This run uses the IHP SG13G2 PDK with a modified .lib file. The gates' delay, capacitance and power values were changed, so the results differ from those of the original IHP SG13G2. The other PDK files (.lef, .gds, wire RC) are unchanged.

File: src/rtl/serial_add_ctrl.sv
// Bit-serial adder controller: feeds one external 1-bit full adder LSB first and
// accumulates sum bits and the running carry, pulsing done when the result is committed.
module serial_add_ctrl #(
  parameter int unsigned WIDTH = 8
) (
  input  logic             clk,
  input  logic             rst_n,
  input  logic             start,
  input  logic [WIDTH-1:0] a,
  input  logic [WIDTH-1:0] b,
  input  logic             cin,
  output logic             fa_a,
  output logic             fa_b,
  output logic             fa_cin,
  input  logic             fa_sum,
  input  logic             fa_cout,
  output logic             busy,
  output logic             done,
  output logic [WIDTH-1:0] sum,
  output logic             cout
);

  localparam int unsigned CntW = $clog2(WIDTH + 1);
  localparam logic [CntW-1:0] CntLast = CntW'(WIDTH - 1);

  typedef enum logic [1:0] {
    StIdle,
    StRun,
    StFin
  } state_e;

  state_e           state_q, state_d;
  logic [WIDTH-1:0] a_sh_q, a_sh_d;
  logic [WIDTH-1:0] b_sh_q, b_sh_d;
  logic [WIDTH-1:0] acc_q, acc_d;
  logic [WIDTH-1:0] sum_q, sum_d;
  logic [CntW-1:0]  cnt_q, cnt_d;
  logic             carry_q, carry_d;
  logic             cout_q, cout_d;

  always_comb begin
    state_d = state_q;
    a_sh_d  = a_sh_q;
    b_sh_d  = b_sh_q;
    acc_d   = acc_q;
    sum_d   = sum_q;
    cnt_d   = cnt_q;
    carry_d = carry_q;
    cout_d  = cout_q;

    unique case (state_q)
      StIdle: begin
        if (start) begin
          state_d = StRun;
          a_sh_d  = a;
          b_sh_d  = b;
          carry_d = cin;
          acc_d   = '0;
          cnt_d   = '0;
        end
      end
      StRun: begin
        // New sum bit enters at the MSB so the LSB-first stream lands in place.
        acc_d   = (acc_q >> 1) | (WIDTH'(fa_sum) << (WIDTH - 1));
        carry_d = fa_cout;
        a_sh_d  = a_sh_q >> 1;
        b_sh_d  = b_sh_q >> 1;
        cnt_d   = cnt_q + CntW'(1);
        if (cnt_q == CntLast) begin
          state_d = StFin;
        end
      end
      StFin: begin
        sum_d  = acc_q;
        cout_d = carry_q;
        if (start) begin
          state_d = StRun;
          a_sh_d  = a;
          b_sh_d  = b;
          carry_d = cin;
          acc_d   = '0;
          cnt_d   = '0;
        end else begin
          state_d = StIdle;
        end
      end
      default: state_d = StIdle;
    endcase
  end

  always_ff @(posedge clk or negedge rst_n) begin
    if (!rst_n) begin
      state_q <= StIdle;
      a_sh_q  <= '0;
      b_sh_q  <= '0;
      acc_q   <= '0;
      sum_q   <= '0;
      cnt_q   <= '0;
      carry_q <= 1'b0;
      cout_q  <= 1'b0;
    end else begin
      state_q <= state_d;
      a_sh_q  <= a_sh_d;
      b_sh_q  <= b_sh_d;
      acc_q   <= acc_d;
      sum_q   <= sum_d;
      cnt_q   <= cnt_d;
      carry_q <= carry_d;
      cout_q  <= cout_d;
    end
  end

  assign busy   = (state_q == StRun);
  assign done   = (state_q == StFin);
  assign fa_a   = busy & a_sh_q[0];
  assign fa_b   = busy & b_sh_q[0];
  assign fa_cin = busy & carry_q;
  assign sum    = sum_q;
  assign cout   = cout_q;

endmodule

File: config.mk
export PLATFORM = ihp-sg13g2
export DESIGN_NAME = serial_add_ctrl
export DESIGN_NICKNAME = d
export VERILOG_FILES = /design/src/rtl/serial_add_ctrl.sv
export SDC_FILE = /design/constraint.sdc
export NUM_CORES = 1
export LEC_CHECK = 0
export BUFFER_PORTS_ARGS = -buffer_cell sg13g2_buf_4
export CAP_MARGIN = 0
export CORE_MARGIN = 24
export CORE_UTILIZATION = 55
export DETAILED_ROUTE_END_ITERATION = 8
export LIB_FILES = /design/modified/sg13g2_stdcell_typ_1p20V_25C.lib
export PLACE_DENSITY_LB_ADDON = 0.3
export SLEW_MARGIN = 20
export SYNTH_ARGS = -nofsm -noshare
export SYNTH_HDL_FRONTEND = slang
export SYNTH_SLANG_ARGS = --single-unit
File: constraint.sdc
create_clock -name clk -period 1.2 [get_ports clk]
set_input_delay 0.12 -clock clk [delete_from_list [all_inputs] [get_ports clk]]
set_output_delay 0.12 -clock clk [all_outputs]
set_load 0.03 [all_outputs]
File: ihp-sg13g2_excerpts/config.mk
# Some lines of ihp-sg13g2/config.mk
# The design's config.mk overrides what is set with ?=.
export DONT_USE_CELLS += \
sg13g2_lgcp_1 \
sg13g2_sighold \
sg13g2_slgcp_1 \
sg13g2_dfrbp_2
export IO_PLACER_V ?= Metal2
export IO_PLACER_H ?= Metal3
export CORE_MARGIN ?= 17.5
export PLACE_DENSITY ?= 0.65
export MIN_ROUTING_LAYER    ?= Metal2
export MAX_ROUTING_LAYER    ?= Metal5
File: ihp-sg13g2_excerpts/tech.lef
# Some lines of ihp-sg13g2/lef/sg13g2_tech.lef
LAYER Metal1
  TYPE ROUTING ;
  DIRECTION HORIZONTAL ;
  PITCH 0.42 ;
  WIDTH 0.16 ;
END Metal1
LAYER Metal2
  TYPE ROUTING ;
  DIRECTION VERTICAL ;
  PITCH 0.48 ;
  WIDTH 0.20 ;
END Metal2
LAYER Metal3
  TYPE ROUTING ;
  DIRECTION HORIZONTAL ;
  PITCH 0.42 ;
  WIDTH 0.20 ;
END Metal3
LAYER Metal4
  TYPE ROUTING ;
  DIRECTION VERTICAL ;
  PITCH 0.48 ;
  WIDTH 0.20 ;
END Metal4
LAYER Metal5
  TYPE ROUTING ;
  DIRECTION HORIZONTAL ;
  PITCH 0.42 ;
  WIDTH 0.20 ;
END Metal5
# Some lines of ihp-sg13g2/lef/sg13g2_stdcell.lef
SITE CoreSite
  CLASS CORE ;
  SIZE 0.48 BY 3.78 ;
END CoreSite
File: ihp-sg13g2_excerpts/setRC.tcl
# Some lines of ihp-sg13g2/setRC.tcl
# kohm/um and pF/um, for estimates until the routed wires are extracted.
set_layer_rc -layer Metal2 -resistance 2.53519E-03 -capacitance 1.69121E-04
set_layer_rc -layer Metal3 -resistance 1.54329E-03 -capacitance 1.82832E-04
set_layer_rc -layer Metal4 -resistance 6.31424E-04 -capacitance 1.66454E-04
set_layer_rc -layer Metal5 -resistance 6.84051E-04 -capacitance 8.57431E-05
set_wire_rc -signal -resistance 2.07259E-03 -capacitance 1.73072E-04
set_wire_rc -clock -resistance 2.48603E-03 -capacitance 1.44812E-04
File: ihp-sg13g2_excerpts/modified/cells.lib
/* modified .lib (not the original values) */
/* Excerpt of the modified library that the flow read. Cells: for some kinds of gate, the type with
   the most total area after synthesis. It also covers part of the worst setup path after layout.
   Delay tables are given for some arcs of that path, cut to the rows and columns near its slews and
   loads. Where several tables fit an arc's edges, the slowest sets its delay; tables that set no
   delay on this path are left out. The other tables are samples, cut to their first index points.
   Everything else is left out. */
/* /design/modified/sg13g2_stdcell_typ_1p20V_25C.lib (modified) */
library (sg13g2_stdcell_typ_1p20V_25C) {
  delay_model : table_lookup;
  capacitive_load_unit (1,pf);
  leakage_power_unit : "1pW";
  time_unit : "1ns";
  voltage_unit : "1V";
  input_threshold_pct_fall : 50;
  input_threshold_pct_rise : 50;
  nom_voltage : 1.2;
  output_threshold_pct_fall : 50;
  output_threshold_pct_rise : 50;
  slew_lower_threshold_pct_fall : 20;
  slew_lower_threshold_pct_rise : 20;
  slew_upper_threshold_pct_fall : 80;
  slew_upper_threshold_pct_rise : 80;
  power_lut_template (POWER_7x7ds1) {
    variable_1 : input_transition_time;
    variable_2 : total_output_net_capacitance;
  }
  lu_table_template (TIMING_DELAY_7x7ds1) {
    variable_1 : input_net_transition;
    variable_2 : total_output_net_capacitance;
  }
  power_lut_template (passive_POWER_7x1ds1) {
    variable_1 : input_transition_time;
  }
  cell (sg13g2_a21oi_1) {
    area : 9.072;
    cell_leakage_power : 76.6996;
    pin (Y) {
      direction : "output";
      function : "!((A1*A2)+B1)";
      timing () {
        related_pin : "A1";
        timing_sense : negative_unate;
        timing_type : combinational;
        cell_rise (TIMING_DELAY_7x7ds1) {
          index_1 ("0.0186, 0.0966, 0.174");
          index_2 ("0.001, 0.0234");
          values ( \
            "0.0558231, 0.212657", \
            "0.0864509, 0.251283", \
            "0.103217, 0.283758" \
          );
        }
      }
    }
    pin (A1) {
      direction : "input";
      capacitance : 0.00247141;
      rise_capacitance : 0.00244845;
      fall_capacitance : 0.00249437;
    }
    pin (A2) {
      direction : "input";
      capacitance : 0.00250058;
      rise_capacitance : 0.00253857;
      fall_capacitance : 0.00246259;
    }
    pin (B1) {
      direction : "input";
      capacitance : 0.0023602;
      rise_capacitance : 0.00241802;
      fall_capacitance : 0.00230239;
    }
  }
  cell (sg13g2_and2_1) {
    area : 9.072;
    cell_leakage_power : 83.9421;
    pin (X) {
      direction : "output";
      function : "(A*B)";
      timing () {
        related_pin : "A";
        timing_sense : positive_unate;
        timing_type : combinational;
        cell_rise (TIMING_DELAY_7x7ds1) {
          index_1 ("0.0186, 0.0966, 0.174");
          index_2 ("0.001, 0.0234");
          values ( \
            "0.0901646, 0.183712", \
            "0.133943, 0.228813", \
            "0.162671, 0.258665" \
          );
        }
      }
    }
    pin (A) {
      direction : "input";
      capacitance : 0.00272054;
      rise_capacitance : 0.00272248;
      fall_capacitance : 0.00271859;
    }
    pin (B) {
      direction : "input";
      capacitance : 0.00271365;
      rise_capacitance : 0.00277077;
      fall_capacitance : 0.00265653;
    }
  }
  cell (sg13g2_buf_1) {
    area : 7.2576;
    pin (X) {
      direction : "output";
      function : "A";
      timing () {
        related_pin : "A";
        timing_sense : positive_unate;
        timing_type : combinational;
        cell_rise (TIMING_DELAY_7x7ds1) {
          index_1 ("0.0186, 0.0966, 0.174");
          index_2 ("0.001, 0.0234, 0.039, 0.0648, 0.108");
          values ( \
            "0.0457248, 0.10609, 0.14618, 0.212353, 0.322891", \
            "0.0763364, 0.13729, 0.177445, 0.243515, 0.354222", \
            "0.095485, 0.157117, 0.197196, 0.263377, 0.373936" \
          );
        }
      }
    }
    pin (A) {
      direction : "input";
      capacitance : 0.00162964;
      rise_capacitance : 0.00165077;
      fall_capacitance : 0.00160852;
    }
  }
  cell (sg13g2_buf_16) {
    area : 45.36;
    cell_leakage_power : 775.818;
    pin (X) {
      direction : "output";
      function : "A";
    }
    pin (A) {
      direction : "input";
      capacitance : 0.0122759;
      rise_capacitance : 0.0124818;
      fall_capacitance : 0.0120701;
    }
  }
  cell (sg13g2_dfrbpq_1) {
    area : 48.9888;
    cell_leakage_power : 270.573;
    pin (Q) {
      direction : "output";
      function : "IQ";
      timing () {
        related_pin : "CLK";
        timing_sense : non_unate;
        timing_type : rising_edge;
        cell_rise (TIMING_DELAY_7x7ds1) {
          index_1 ("0.0186, 0.0966");
          index_2 ("0.001, 0.0234");
          values ( \
            "0.14537, 0.206047", \
            "0.180311, 0.241523" \
          );
        }
      }
    }
    pin (CLK) {
      direction : "input";
      capacitance : 0.00199417;
      rise_capacitance : 0.00213793;
      fall_capacitance : 0.00182645;
      internal_power () {
        rise_power (passive_POWER_7x1ds1) {
          index_1 ("0.0186, 0.0966, 0.174");
          values ( \
            "0.0121515, 0.0117266, 0.0117556" \
          );
        }
      }
    }
    pin (D) {
      direction : "input";
      capacitance : 0.00102213;
      rise_capacitance : 0.00101486;
      fall_capacitance : 0.0010294;
    }
    pin (RESET_B) {
      direction : "input";
      capacitance : 0.0036624;
      rise_capacitance : 0.00366954;
      fall_capacitance : 0.00365643;
    }
    ff (IQ,IQN) {
      clear : "RESET_B'";
      clocked_on : "CLK";
      next_state : "D";
    }
  }
  cell (sg13g2_inv_1) {
    area : 5.4432;
    cell_leakage_power : 54.8128;
    pin (Y) {
      direction : "output";
      function : "!(A)";
      timing () {
        related_pin : "A";
        timing_sense : negative_unate;
        timing_type : combinational;
        cell_rise (TIMING_DELAY_7x7ds1) {
          index_1 ("0.0186, 0.0966");
          index_2 ("0.001, 0.0234");
          values ( \
            "0.0271454, 0.112064", \
            "0.0525801, 0.16814" \
          );
        }
      }
    }
    pin (A) {
      direction : "input";
      capacitance : 0.00295347;
      rise_capacitance : 0.00300678;
      fall_capacitance : 0.00290018;
    }
  }
  cell (sg13g2_mux2_1) {
    area : 18.144;
    cell_leakage_power : 189.681;
    pin (X) {
      direction : "output";
      function : "(!S*A0)+(S*A1)";
      timing () {
        related_pin : "S";
        timing_sense : negative_unate;
        timing_type : combinational;
        when : "(A0 * !A1)";
        cell_fall (TIMING_DELAY_7x7ds1) {
          index_1 ("0.0186, 0.0966, 0.174");
          index_2 ("0.001, 0.0234");
          values ( \
            "0.158012, 0.23334", \
            "0.196071, 0.271317", \
            "0.220323, 0.295434" \
          );
        }
      }
      internal_power () {
        related_pin : "S";
        rise_power (POWER_7x7ds1) {
          index_1 ("0.0186, 0.0966, 0.174");
          index_2 ("0.001, 0.0234, 0.039");
          values ( \
            "0.00780602, 0.00813334, 0.00815699", \
            "0.00772747, 0.00803819, 0.00808841", \
            "0.00770064, 0.00795047, 0.00800344" \
          );
        }
      }
    }
    pin (A0) {
      direction : "input";
      capacitance : 0.00225225;
      rise_capacitance : 0.00228664;
      fall_capacitance : 0.00221784;
    }
    pin (A1) {
      direction : "input";
      capacitance : 0.00233653;
      rise_capacitance : 0.00237079;
      fall_capacitance : 0.00230228;
    }
    pin (S) {
      direction : "input";
      capacitance : 0.00409075;
      rise_capacitance : 0.00412824;
      fall_capacitance : 0.00405326;
    }
  }
  cell (sg13g2_nand2_1) {
    area : 7.2576;
    cell_leakage_power : 41.4353;
    pin (Y) {
      direction : "output";
      function : "!(A*B)";
    }
    pin (A) {
      direction : "input";
      capacitance : 0.00245304;
      rise_capacitance : 0.00248849;
      fall_capacitance : 0.00241759;
    }
    pin (B) {
      direction : "input";
      capacitance : 0.0025314;
      rise_capacitance : 0.00263163;
      fall_capacitance : 0.00243117;
    }
  }
  cell (sg13g2_nand2b_1) {
    area : 9.072;
    pin (Y) {
      direction : "output";
      function : "!(!A_N*B)";
      timing () {
        related_pin : "A_N";
        timing_sense : positive_unate;
        timing_type : combinational;
        cell_rise (TIMING_DELAY_7x7ds1) {
          index_1 ("0.0186, 0.0966, 0.174");
          index_2 ("0.001, 0.0234, 0.039");
          values ( \
            "0.0661542, 0.149305, 0.204577", \
            "0.10851, 0.192386, 0.247895", \
            "0.135223, 0.219866, 0.275288" \
          );
        }
      }
    }
    pin (A_N) {
      direction : "input";
      capacitance : 0.00190585;
      rise_capacitance : 0.00193129;
      fall_capacitance : 0.00188042;
    }
    pin (B) {
      direction : "input";
      capacitance : 0.00257156;
      rise_capacitance : 0.00267215;
      fall_capacitance : 0.00247098;
    }
  }
  cell (sg13g2_nor2b_2) {
    area : 12.7008;
    cell_leakage_power : 96.3736;
    pin (Y) {
      direction : "output";
      function : "!(A+!B_N)";
      timing () {
        related_pin : "A";
        timing_sense : negative_unate;
        timing_type : combinational;
        cell_rise (TIMING_DELAY_7x7ds1) {
          index_1 ("0.0186, 0.0966, 0.174");
          index_2 ("0.001, 0.0468, 0.078");
          values ( \
            "0.0384024, 0.208648, 0.321365", \
            "0.0641316, 0.252804, 0.365696", \
            "0.077129, 0.294778, 0.40928" \
          );
        }
      }
    }
    pin (A) {
      direction : "input";
      capacitance : 0.00521792;
      rise_capacitance : 0.00536174;
      fall_capacitance : 0.0050741;
    }
    pin (B_N) {
      direction : "input";
      capacitance : 0.00246603;
      rise_capacitance : 0.00250702;
      fall_capacitance : 0.00242505;
    }
  }
  cell (sg13g2_o21ai_1) {
    area : 9.072;
    cell_leakage_power : 83.5824;
    pin (Y) {
      direction : "output";
      function : "!((A1+A2)*B1)";
      timing () {
        related_pin : "A1";
        timing_sense : negative_unate;
        timing_type : combinational;
        cell_rise (TIMING_DELAY_7x7ds1) {
          index_1 ("0.0186, 0.0966, 0.174");
          index_2 ("0.001, 0.0234");
          values ( \
            "0.0748625, 0.250462", \
            "0.10679, 0.286756", \
            "0.12755, 0.317817" \
          );
        }
      }
      internal_power () {
        related_pin : "B1";
        rise_power (POWER_7x7ds1) {
          index_1 ("0.0186, 0.0966, 0.174");
          index_2 ("0.001, 0.0234, 0.039");
          values ( \
            "0.00150174, 0.00195714, 0.00195038", \
            "0.00136574, 0.00174785, 0.0017824", \
            "0.00149723, 0.00161957, 0.00174049" \
          );
        }
      }
    }
    pin (A1) {
      direction : "input";
      capacitance : 0.00293325;
      rise_capacitance : 0.00301384;
      fall_capacitance : 0.00285266;
    }
    pin (A2) {
      direction : "input";
      capacitance : 0.00290632;
      rise_capacitance : 0.00306896;
      fall_capacitance : 0.00274368;
    }
    pin (B1) {
      direction : "input";
      capacitance : 0.00279238;
      rise_capacitance : 0.00287067;
      fall_capacitance : 0.00271409;
    }
  }
  cell (sg13g2_or3_1) {
    area : 12.7008;
    cell_leakage_power : 99.9769;
    pin (X) {
      direction : "output";
      function : "(A+B+C)";
      timing () {
        related_pin : "A";
        timing_sense : positive_unate;
        timing_type : combinational;
        cell_rise (TIMING_DELAY_7x7ds1) {
          index_1 ("0.0186, 0.0966");
          index_2 ("0.001, 0.0234, 0.039");
          values ( \
            "0.060683, 0.124265, 0.165353", \
            "0.0991155, 0.163068, 0.204118" \
          );
        }
      }
    }
    pin (A) {
      direction : "input";
      capacitance : 0.00264611;
      rise_capacitance : 0.00265691;
      fall_capacitance : 0.00263533;
    }
    pin (B) {
      direction : "input";
      capacitance : 0.00257818;
      rise_capacitance : 0.00261567;
      fall_capacitance : 0.0025407;
    }
    pin (C) {
      direction : "input";
      capacitance : 0.00245114;
      rise_capacitance : 0.00254938;
      fall_capacitance : 0.00235292;
    }
  }
}
The following results are with the modified .lib, not the original.
[Yosys cells after proc, flatten, opt, wreduce, memory -nomap -nowiden]
Index checks and enable logic that the tools add are counted.
W data, S select, Z words.
Word-level totals
  memories: 0
  logic and storage cells: 38
  register bits after elaboration: 40
  output and inout port bits: 14
  RAM bits: 0
  bits in latches: 0
  memory bits (read-only): 0
Operators by class
  equal/unequal tests: 6
  add/subtract/negate cells: 1
  multiply operators: 0
  reduce and logical (&&, ||, !) cells: 5
  div/mod/pow operators: 0
  shifts and indexed selects: 0
  $lt $le $gt $ge: 0
  muxes and demuxes: 14
  bitwise logic cells: 4
Operator list (number)
  $pmux W8 S2: 3
  $mux W8: 3
  $or A7 B8 Y8: 1
  $pmux W4 S2: 1
  $pmux W2 S3: 1
  $add A4 B1 Y4 const B: 1
  $eq A4 B3 Y1 const B: 1
  $mux W2: 2
  $mux W4: 1
  $ne A2 B1 Y1 const B: 2
  $reduce_and A2 Y1: 2
  $and A1 B1 Y1: 3
  $eq A2 B1 Y1 const B: 1
  $eq A2 B2 Y1 const B: 1
  $logic_not A2 Y1: 1
  $mux W1: 2
  $ne A2 B2 Y1 const B: 1
  $pmux W1 S2: 1
  $reduce_bool A2 Y1: 1
  $reduce_or A2 Y1: 1

[Longest topological paths before layout]
  word-level depth: 4
  gate-level depth with buffers: 6

[Worst setup path before layout]
No wires, ideal clock.
  kind: register -> output
  start point: reg state_q[0]
  end point: out fa_a
  slack: 273 ps
  arrival time: 807 ps
  cell stages (with the launch flop): 6
  cell sequence: dfrbpq_1 > nand2b_1 > buf_4 > inv_1 > buf_2 > and2_1
On the way
  cells in the longest elaborated chain, start to end: 2
RTL lines
  start: declaration: line 32  | state_e state_q, state_d;
  start signal: assignment: line 93  | state_q <= StIdle;
  start signal: assignment: line 102  | state_q <= state_d;
  $eq A2 B1 Y1: line 113  | assign busy = (state_q == StRun);
  named net busy: line 17  | output logic busy,
  $and A1 B1 Y1: line 115  | assign fa_a = busy & a_sh_q[0];
  end: declaration: line 12  | output logic fa_a,
The timed path passes the listed nets, and every way through them passes these cells.

[Worst setup path after layout]
  start point: reg state_q[1]
  end point: reg a_sh_q[1]
On the way
  cells in the longest elaborated chain, start to end: 4
  elaborated cells between the ends (all ways): 8
  those cells by class: eq/ne: 3; mux: 1; reduce/logical: 4
RTL lines
  $eq A2 B2 Y1 or $logic_not A2 Y1 (tied branches): line 51  | unique case (state_q)
  $reduce_or A2 Y1 (no line)
  $ne A2 B1 Y1 (no line) or $reduce_bool A2 Y1 (tied branches)
  $reduce_and A2 Y1 (no line)
  end signal: assignment: line 103  | a_sh_q <= a_sh_d;
  end: declaration: line 33  | logic [WIDTH-1:0] a_sh_q, a_sh_d;
Parallel ways exist; a longest one is shown, timed or not.
A chain may end at the register's enable or synchronous reset.

[Use of the excerpt's cells after synthesis]
Cells by type
  dfrbpq_1: number 40, area 1959.6 um^2
  mux2_1: number 25, area 453.6 um^2
  o21ai_1: number 21, area 190.5 um^2
  nand2_1: number 20, area 145.2 um^2
  inv_1: number 12, area 65.3 um^2
  buf_16: number 1, area 45.4 um^2
  and2_1: number 4, area 36.3 um^2
  a21oi_1: number 3, area 27.2 um^2
  nand2b_1: number 3, area 27.2 um^2
  nor2b_2: number 1, area 12.7 um^2
  or3_1: number 1, area 12.7 um^2
  buf_1: number 1, area 7.3 um^2
  other types (9): number 19, area 274.0 um^2
  total: number 151, area 3256.8 um^2

[Cell delays on the worst setup path of the routed design]
Extracted parasitics: loads include the wires, and delays are computed at the effective capacitance, not at the whole load.
Start of the path
  kind: register -> register
  launch clock arrival: 0.1863 ns
Arc by arc
  dfrbpq_1: timing arc CLK to Q, edges rise to rise, wire delay to the input 0.0000 ns, input slew 0.0330 ns, load capacitance 0.0098 pF, arc delay 0.1757 ns
  nand2b_1: timing arc A_N to Y, edges rise to rise, wire delay to the input 0.0001 ns, input slew 0.0459 ns, load capacitance 0.0086 pF, arc delay 0.1091 ns
  buf_1: timing arc A to X, edges rise to rise, wire delay to the input 0.0000 ns, input slew 0.0683 ns, load capacitance 0.0214 pF, arc delay 0.1204 ns
  buf_1: timing arc A to X, edges rise to rise, wire delay to the input 0.0002 ns, input slew 0.0871 ns, load capacitance 0.0425 pF, arc delay 0.1823 ns
  buf_1: timing arc A to X, edges rise to rise, wire delay to the input 0.0006 ns, input slew 0.1640 ns, load capacitance 0.0337 pF, arc delay 0.1808 ns
  mux2_1: timing arc S to X, edges rise to fall, wire delay to the input 0.0001 ns, input slew 0.1319 ns, load capacitance 0.0042 pF, arc delay 0.2180 ns
End of the path
  arrival time: 1.1737 ns
  data required time: 1.2744 ns
  slack: 0.1006 ns

The following results are with the modified .lib, not the original.
==> results summary <==
TritonCTS built the clock tree. The switching power is 1.101 mW. At the later pin of the worst-skew pair, clock insertion delay measures 0.19 ns.

The proportion of layout cells with a drive suffix above 1 came out at 27.67%. The count of cells along the worst register-to-register path came out at 5. In this run, distinct cell masters in the synthesized netlist total 21.

The via count of the first global-routing pass was 1278. The number of fill cells in the layout is 233. Counting along the longest clock path gives a buffer depth of 2. The clock drives 40 sinks.

The total global routing overflow came out at 0. The number of buffers added to fix hold violations after cts came out at 0. The critical path starts at state_q[1].

Counting flops and latches in the post-synthesis netlist gives 40. Setup repair after global routing left no endpoint under its margin. For the pin with the worst max-slew slack, the measured transition is 0.2177 ns. The count of input and output buffers is 35.

The flow ran to the end, and the final reports show no timing, DRC or antenna violations. Along the worst path, the maximum fanout reaches 8. The number of nets in the layout came out at 230. The number of detailed-routing iterations run before antenna repair is 4. The required time at the endpoint of the critical path came out at 1.27 ns.

The setup check on the worst reg-to-reg path leaves a slack of 0.10 ns. The initial DRC count is 61. The final layout contains routed wiring with a total length of 5482 um. The die area is 15610 sq um. The antenna violation net count after detailed routing is 0.

The worst hold slack across all endpoints came out at 0.1026 ns. The relative contribution of combinational cells to total power is 29.4%. The analysis attributes to cell leakage a power of 76.56 nW. After detailed routing, the average wire length per cell comes to 26.61 um.

Once the floorplan was initialized, standard cells occupied 59.05% of the core. The root buffer cell chosen for the clock tree is sg13g2_buf_4. The die height came out at 125.0 um. The clock arrives with 0.002824 ns of skew. The worst setup path is launched from a register. Across all layers, the routed design uses 1242 vias. The clock power share is 10.0%. The number of tap cells added at floorplan came out at 0. Dividing the final minimum period by the clock period gives 91.61%.

The power share of the sequential group is 60.5%. Max-cap violations in this run came to 0. The wire length of the first global-routing pass is 8337 um.

The I/O pin total came out at 36. IR analysis of the VDD net gives a maximum drop of 7.425 mV. The post-route setup TNS is 0 ns. Global routing consumed, over all layers together, 4.997% of the routing resources. The worst register-to-register path ends at a_sh_q[1]. The worst relative slew slack is 91.32%.

The critical path start-end classification is register to register. The number of antenna violations at the first check in global routing came to 0. The synthesized instance count came out at 151.

In this run the critical register-to-register path is launched from state_q[1]. The cell area after technology mapping is 3257 sq um. The repair_antennas step left the layout with diodes totalling 0. The clock tree synthesis step divided the H-tree into 3 levels. The shortest period the worst path allows is 1.099 ns. The area of the core region is 5516 sq um. The number of hold-slack violations in the final timing report came to 0.

In the routed design, unresolved DRC markers number 0. The internal cell power is 3.905 mW. The detailed-route vias per instance is 6.029.

The share of the Yosys chip area taken by registers is 60.17%. The synthesis warning total is 1. The total power density per cell area came out at 1279 nW/um^2. The worst path arrival time is 1.17 ns.

The number of buffers created by CTS came out at 9. Detailed placement finished with a half-perimeter wire length of 4330 um. Setup violations remaining at the end of the flow were counted as 0. Counting every net in the synthesized netlist gives 173. The post-CTS clock slew at the launch and capture registers of the worst setup and hold paths is 0.03 ns.

STA classifies the critical path endpoint as a register. Entering global routing, the biggest net connects 9 pins. Compared with the post-synthesis result, the final layout area differs by 20.17%. The type of the tightest min-delay check is input pin to register.

The share of total power consumed by net switching came out at 21.99%. The number of max-fanout violations in the final report came to 0. The maximum clock frequency is 909.6 MHz. The die width came out at 125.0 um. The final max-slew violation count is 0. The number of cell rows came out at 19. The capturing instance or port of the critical path is a_sh_q[1]. A synthesized cell averages 21.57 sq um. The congestion estimate from routability-driven global placement came to 0.5309.
[cells by family after synthesis]
| logic type | share of synthesized area (%) |
|---|---|
| multiplexers | 18.22 |
| AND/OR/NAND/NOR | 8.635 |
| buffers and inverters | 5.905 |
| flip-flops | 60.17 |
| AO/OA/AOI/OAI | 7.075 |
[how the worst min path moves through the flow]
stage	endpoint	cells after the start	slack (ns)	start
after global placement	acc_q[2]	2	0.26	acc_q[3]
after global routing	a_sh_q[7]	3	0.09	a[7]
after floorplan	a_sh_q[0]	0	0.21	rst_n
after detailed placement	sum[4]	2	0.27	sum[4]
after CTS	acc_q[7]	3	0.1	fa_sum
final	a_sh_q[7]	3	0.10	a[7]
[cell type report]
class	instances	area, sq um	area share, %
Inverter	12	67.13	1.715
Clock buffer	9	130.6	3.338
Sequential cell	40	1960	50.07
Multi-Input combinational cell	91	1105	28.23
Timing Repair Buffer	54	651.4	16.64
[registers in the layout, summed over array words and instances (netlist names)]
signal / count
cnt_q: 4
a_sh_q: 8
cout: 1
carry_q: 1
b_sh_q: 8
acc_q: 8
sum: 8
state_q: 2
[timing repair]
action | in CTS | in global routing
endpoints found under the setup margin | 4 | 5
setup buffers | 1 | 2
pin swaps | 0 | 1
gates resized for setup | 1 | 0
[metrics by stage]
step	area, sq um	total power [mW]	utilization (%)	setup WS, ns	cells
floorplan	3257	4.040	-	0.2728	151
global placement	3759	4.437	68.16	0.1751	194
detailed placement	3759	4.512	68.16	0.1009	194
CTS	3899	5.032	70.69	0.07648	204
global route	3914	5.246	70.95	0.02952	206
finish	3914	5.006	70.95	0.1006	206
[critical path, stage by stage (launching register included)]
cell and delay (ns):
sg13g2_dfrbpq_1 0.18, sg13g2_nand2b_1 0.11, sg13g2_buf_1 0.12, sg13g2_buf_1 0.18, sg13g2_buf_1 0.18, sg13g2_mux2_1 0.22
[synthesized netlist by cell type]
master | n | share of area [%]
sg13g2_or2_1 | 1 | 0.28
sg13g2_mux2_2 | 7 | 4.3
sg13g2_buf_8 | 1 | 0.72
sg13g2_nor3_1 | 1 | 0.28
sg13g2_or3_1 | 1 | 0.39
sg13g2_a21o_1 | 1 | 0.39
sg13g2_nand2_1 | 20 | 4.5
sg13g2_buf_4 | 1 | 0.45
sg13g2_a21oi_1 | 3 | 0.84
sg13g2_buf_2 | 4 | 1.1
sg13g2_mux2_1 | 25 | 14
sg13g2_nand2_2 | 1 | 0.33
sg13g2_and2_1 | 4 | 1.1
sg13g2_buf_16 | 1 | 1.4
sg13g2_nor2b_2 | 1 | 0.39
sg13g2_buf_1 | 1 | 0.22
sg13g2_o21ai_1 | 21 | 5.8
sg13g2_nand2b_1 | 3 | 0.84
sg13g2_inv_1 | 12 | 2.0
sg13g2_dfrbpq_1 | 40 | 60
sg13g2_nand3_1 | 2 | 0.56
[cells in the final DEF (no fill, tap or decap), drive strengths merged, types with 2 or more instances in the layout]
cell,synthesis,routed
buf,8,63
dfrbpq,40,40
mux2,32,32
o21ai,21,21
nand2,21,21
inv,12,12
and2,4,4
nand2b,3,3
a21oi,3,3
nand3,2,2
[power by group through the flow]
stage          Sequential (mW)  Clock [mW]  Combinational, mW
6_report                  3.03       0.502               1.47
5_1_grt                   3.07       0.572               1.61
4_1_cts                   3.03       0.512               1.49
3_5_place_dp              3.05           0               1.46
3_3_place_gp              3.03           0               1.41
2_1_floorplan             3.12           0              0.924
[layer usage]
layer   track usage (%)  wire [um]  part of all wire [%]  vias up
Metal1                -          -                     -      651
Metal2            13.42       3067                    56      568
Metal3            7.221       2341                    43       23
Metal4          0.08870         73                   1.3        0
Metal5                0          0                     0        -
(Power assumes the default switching activity.)
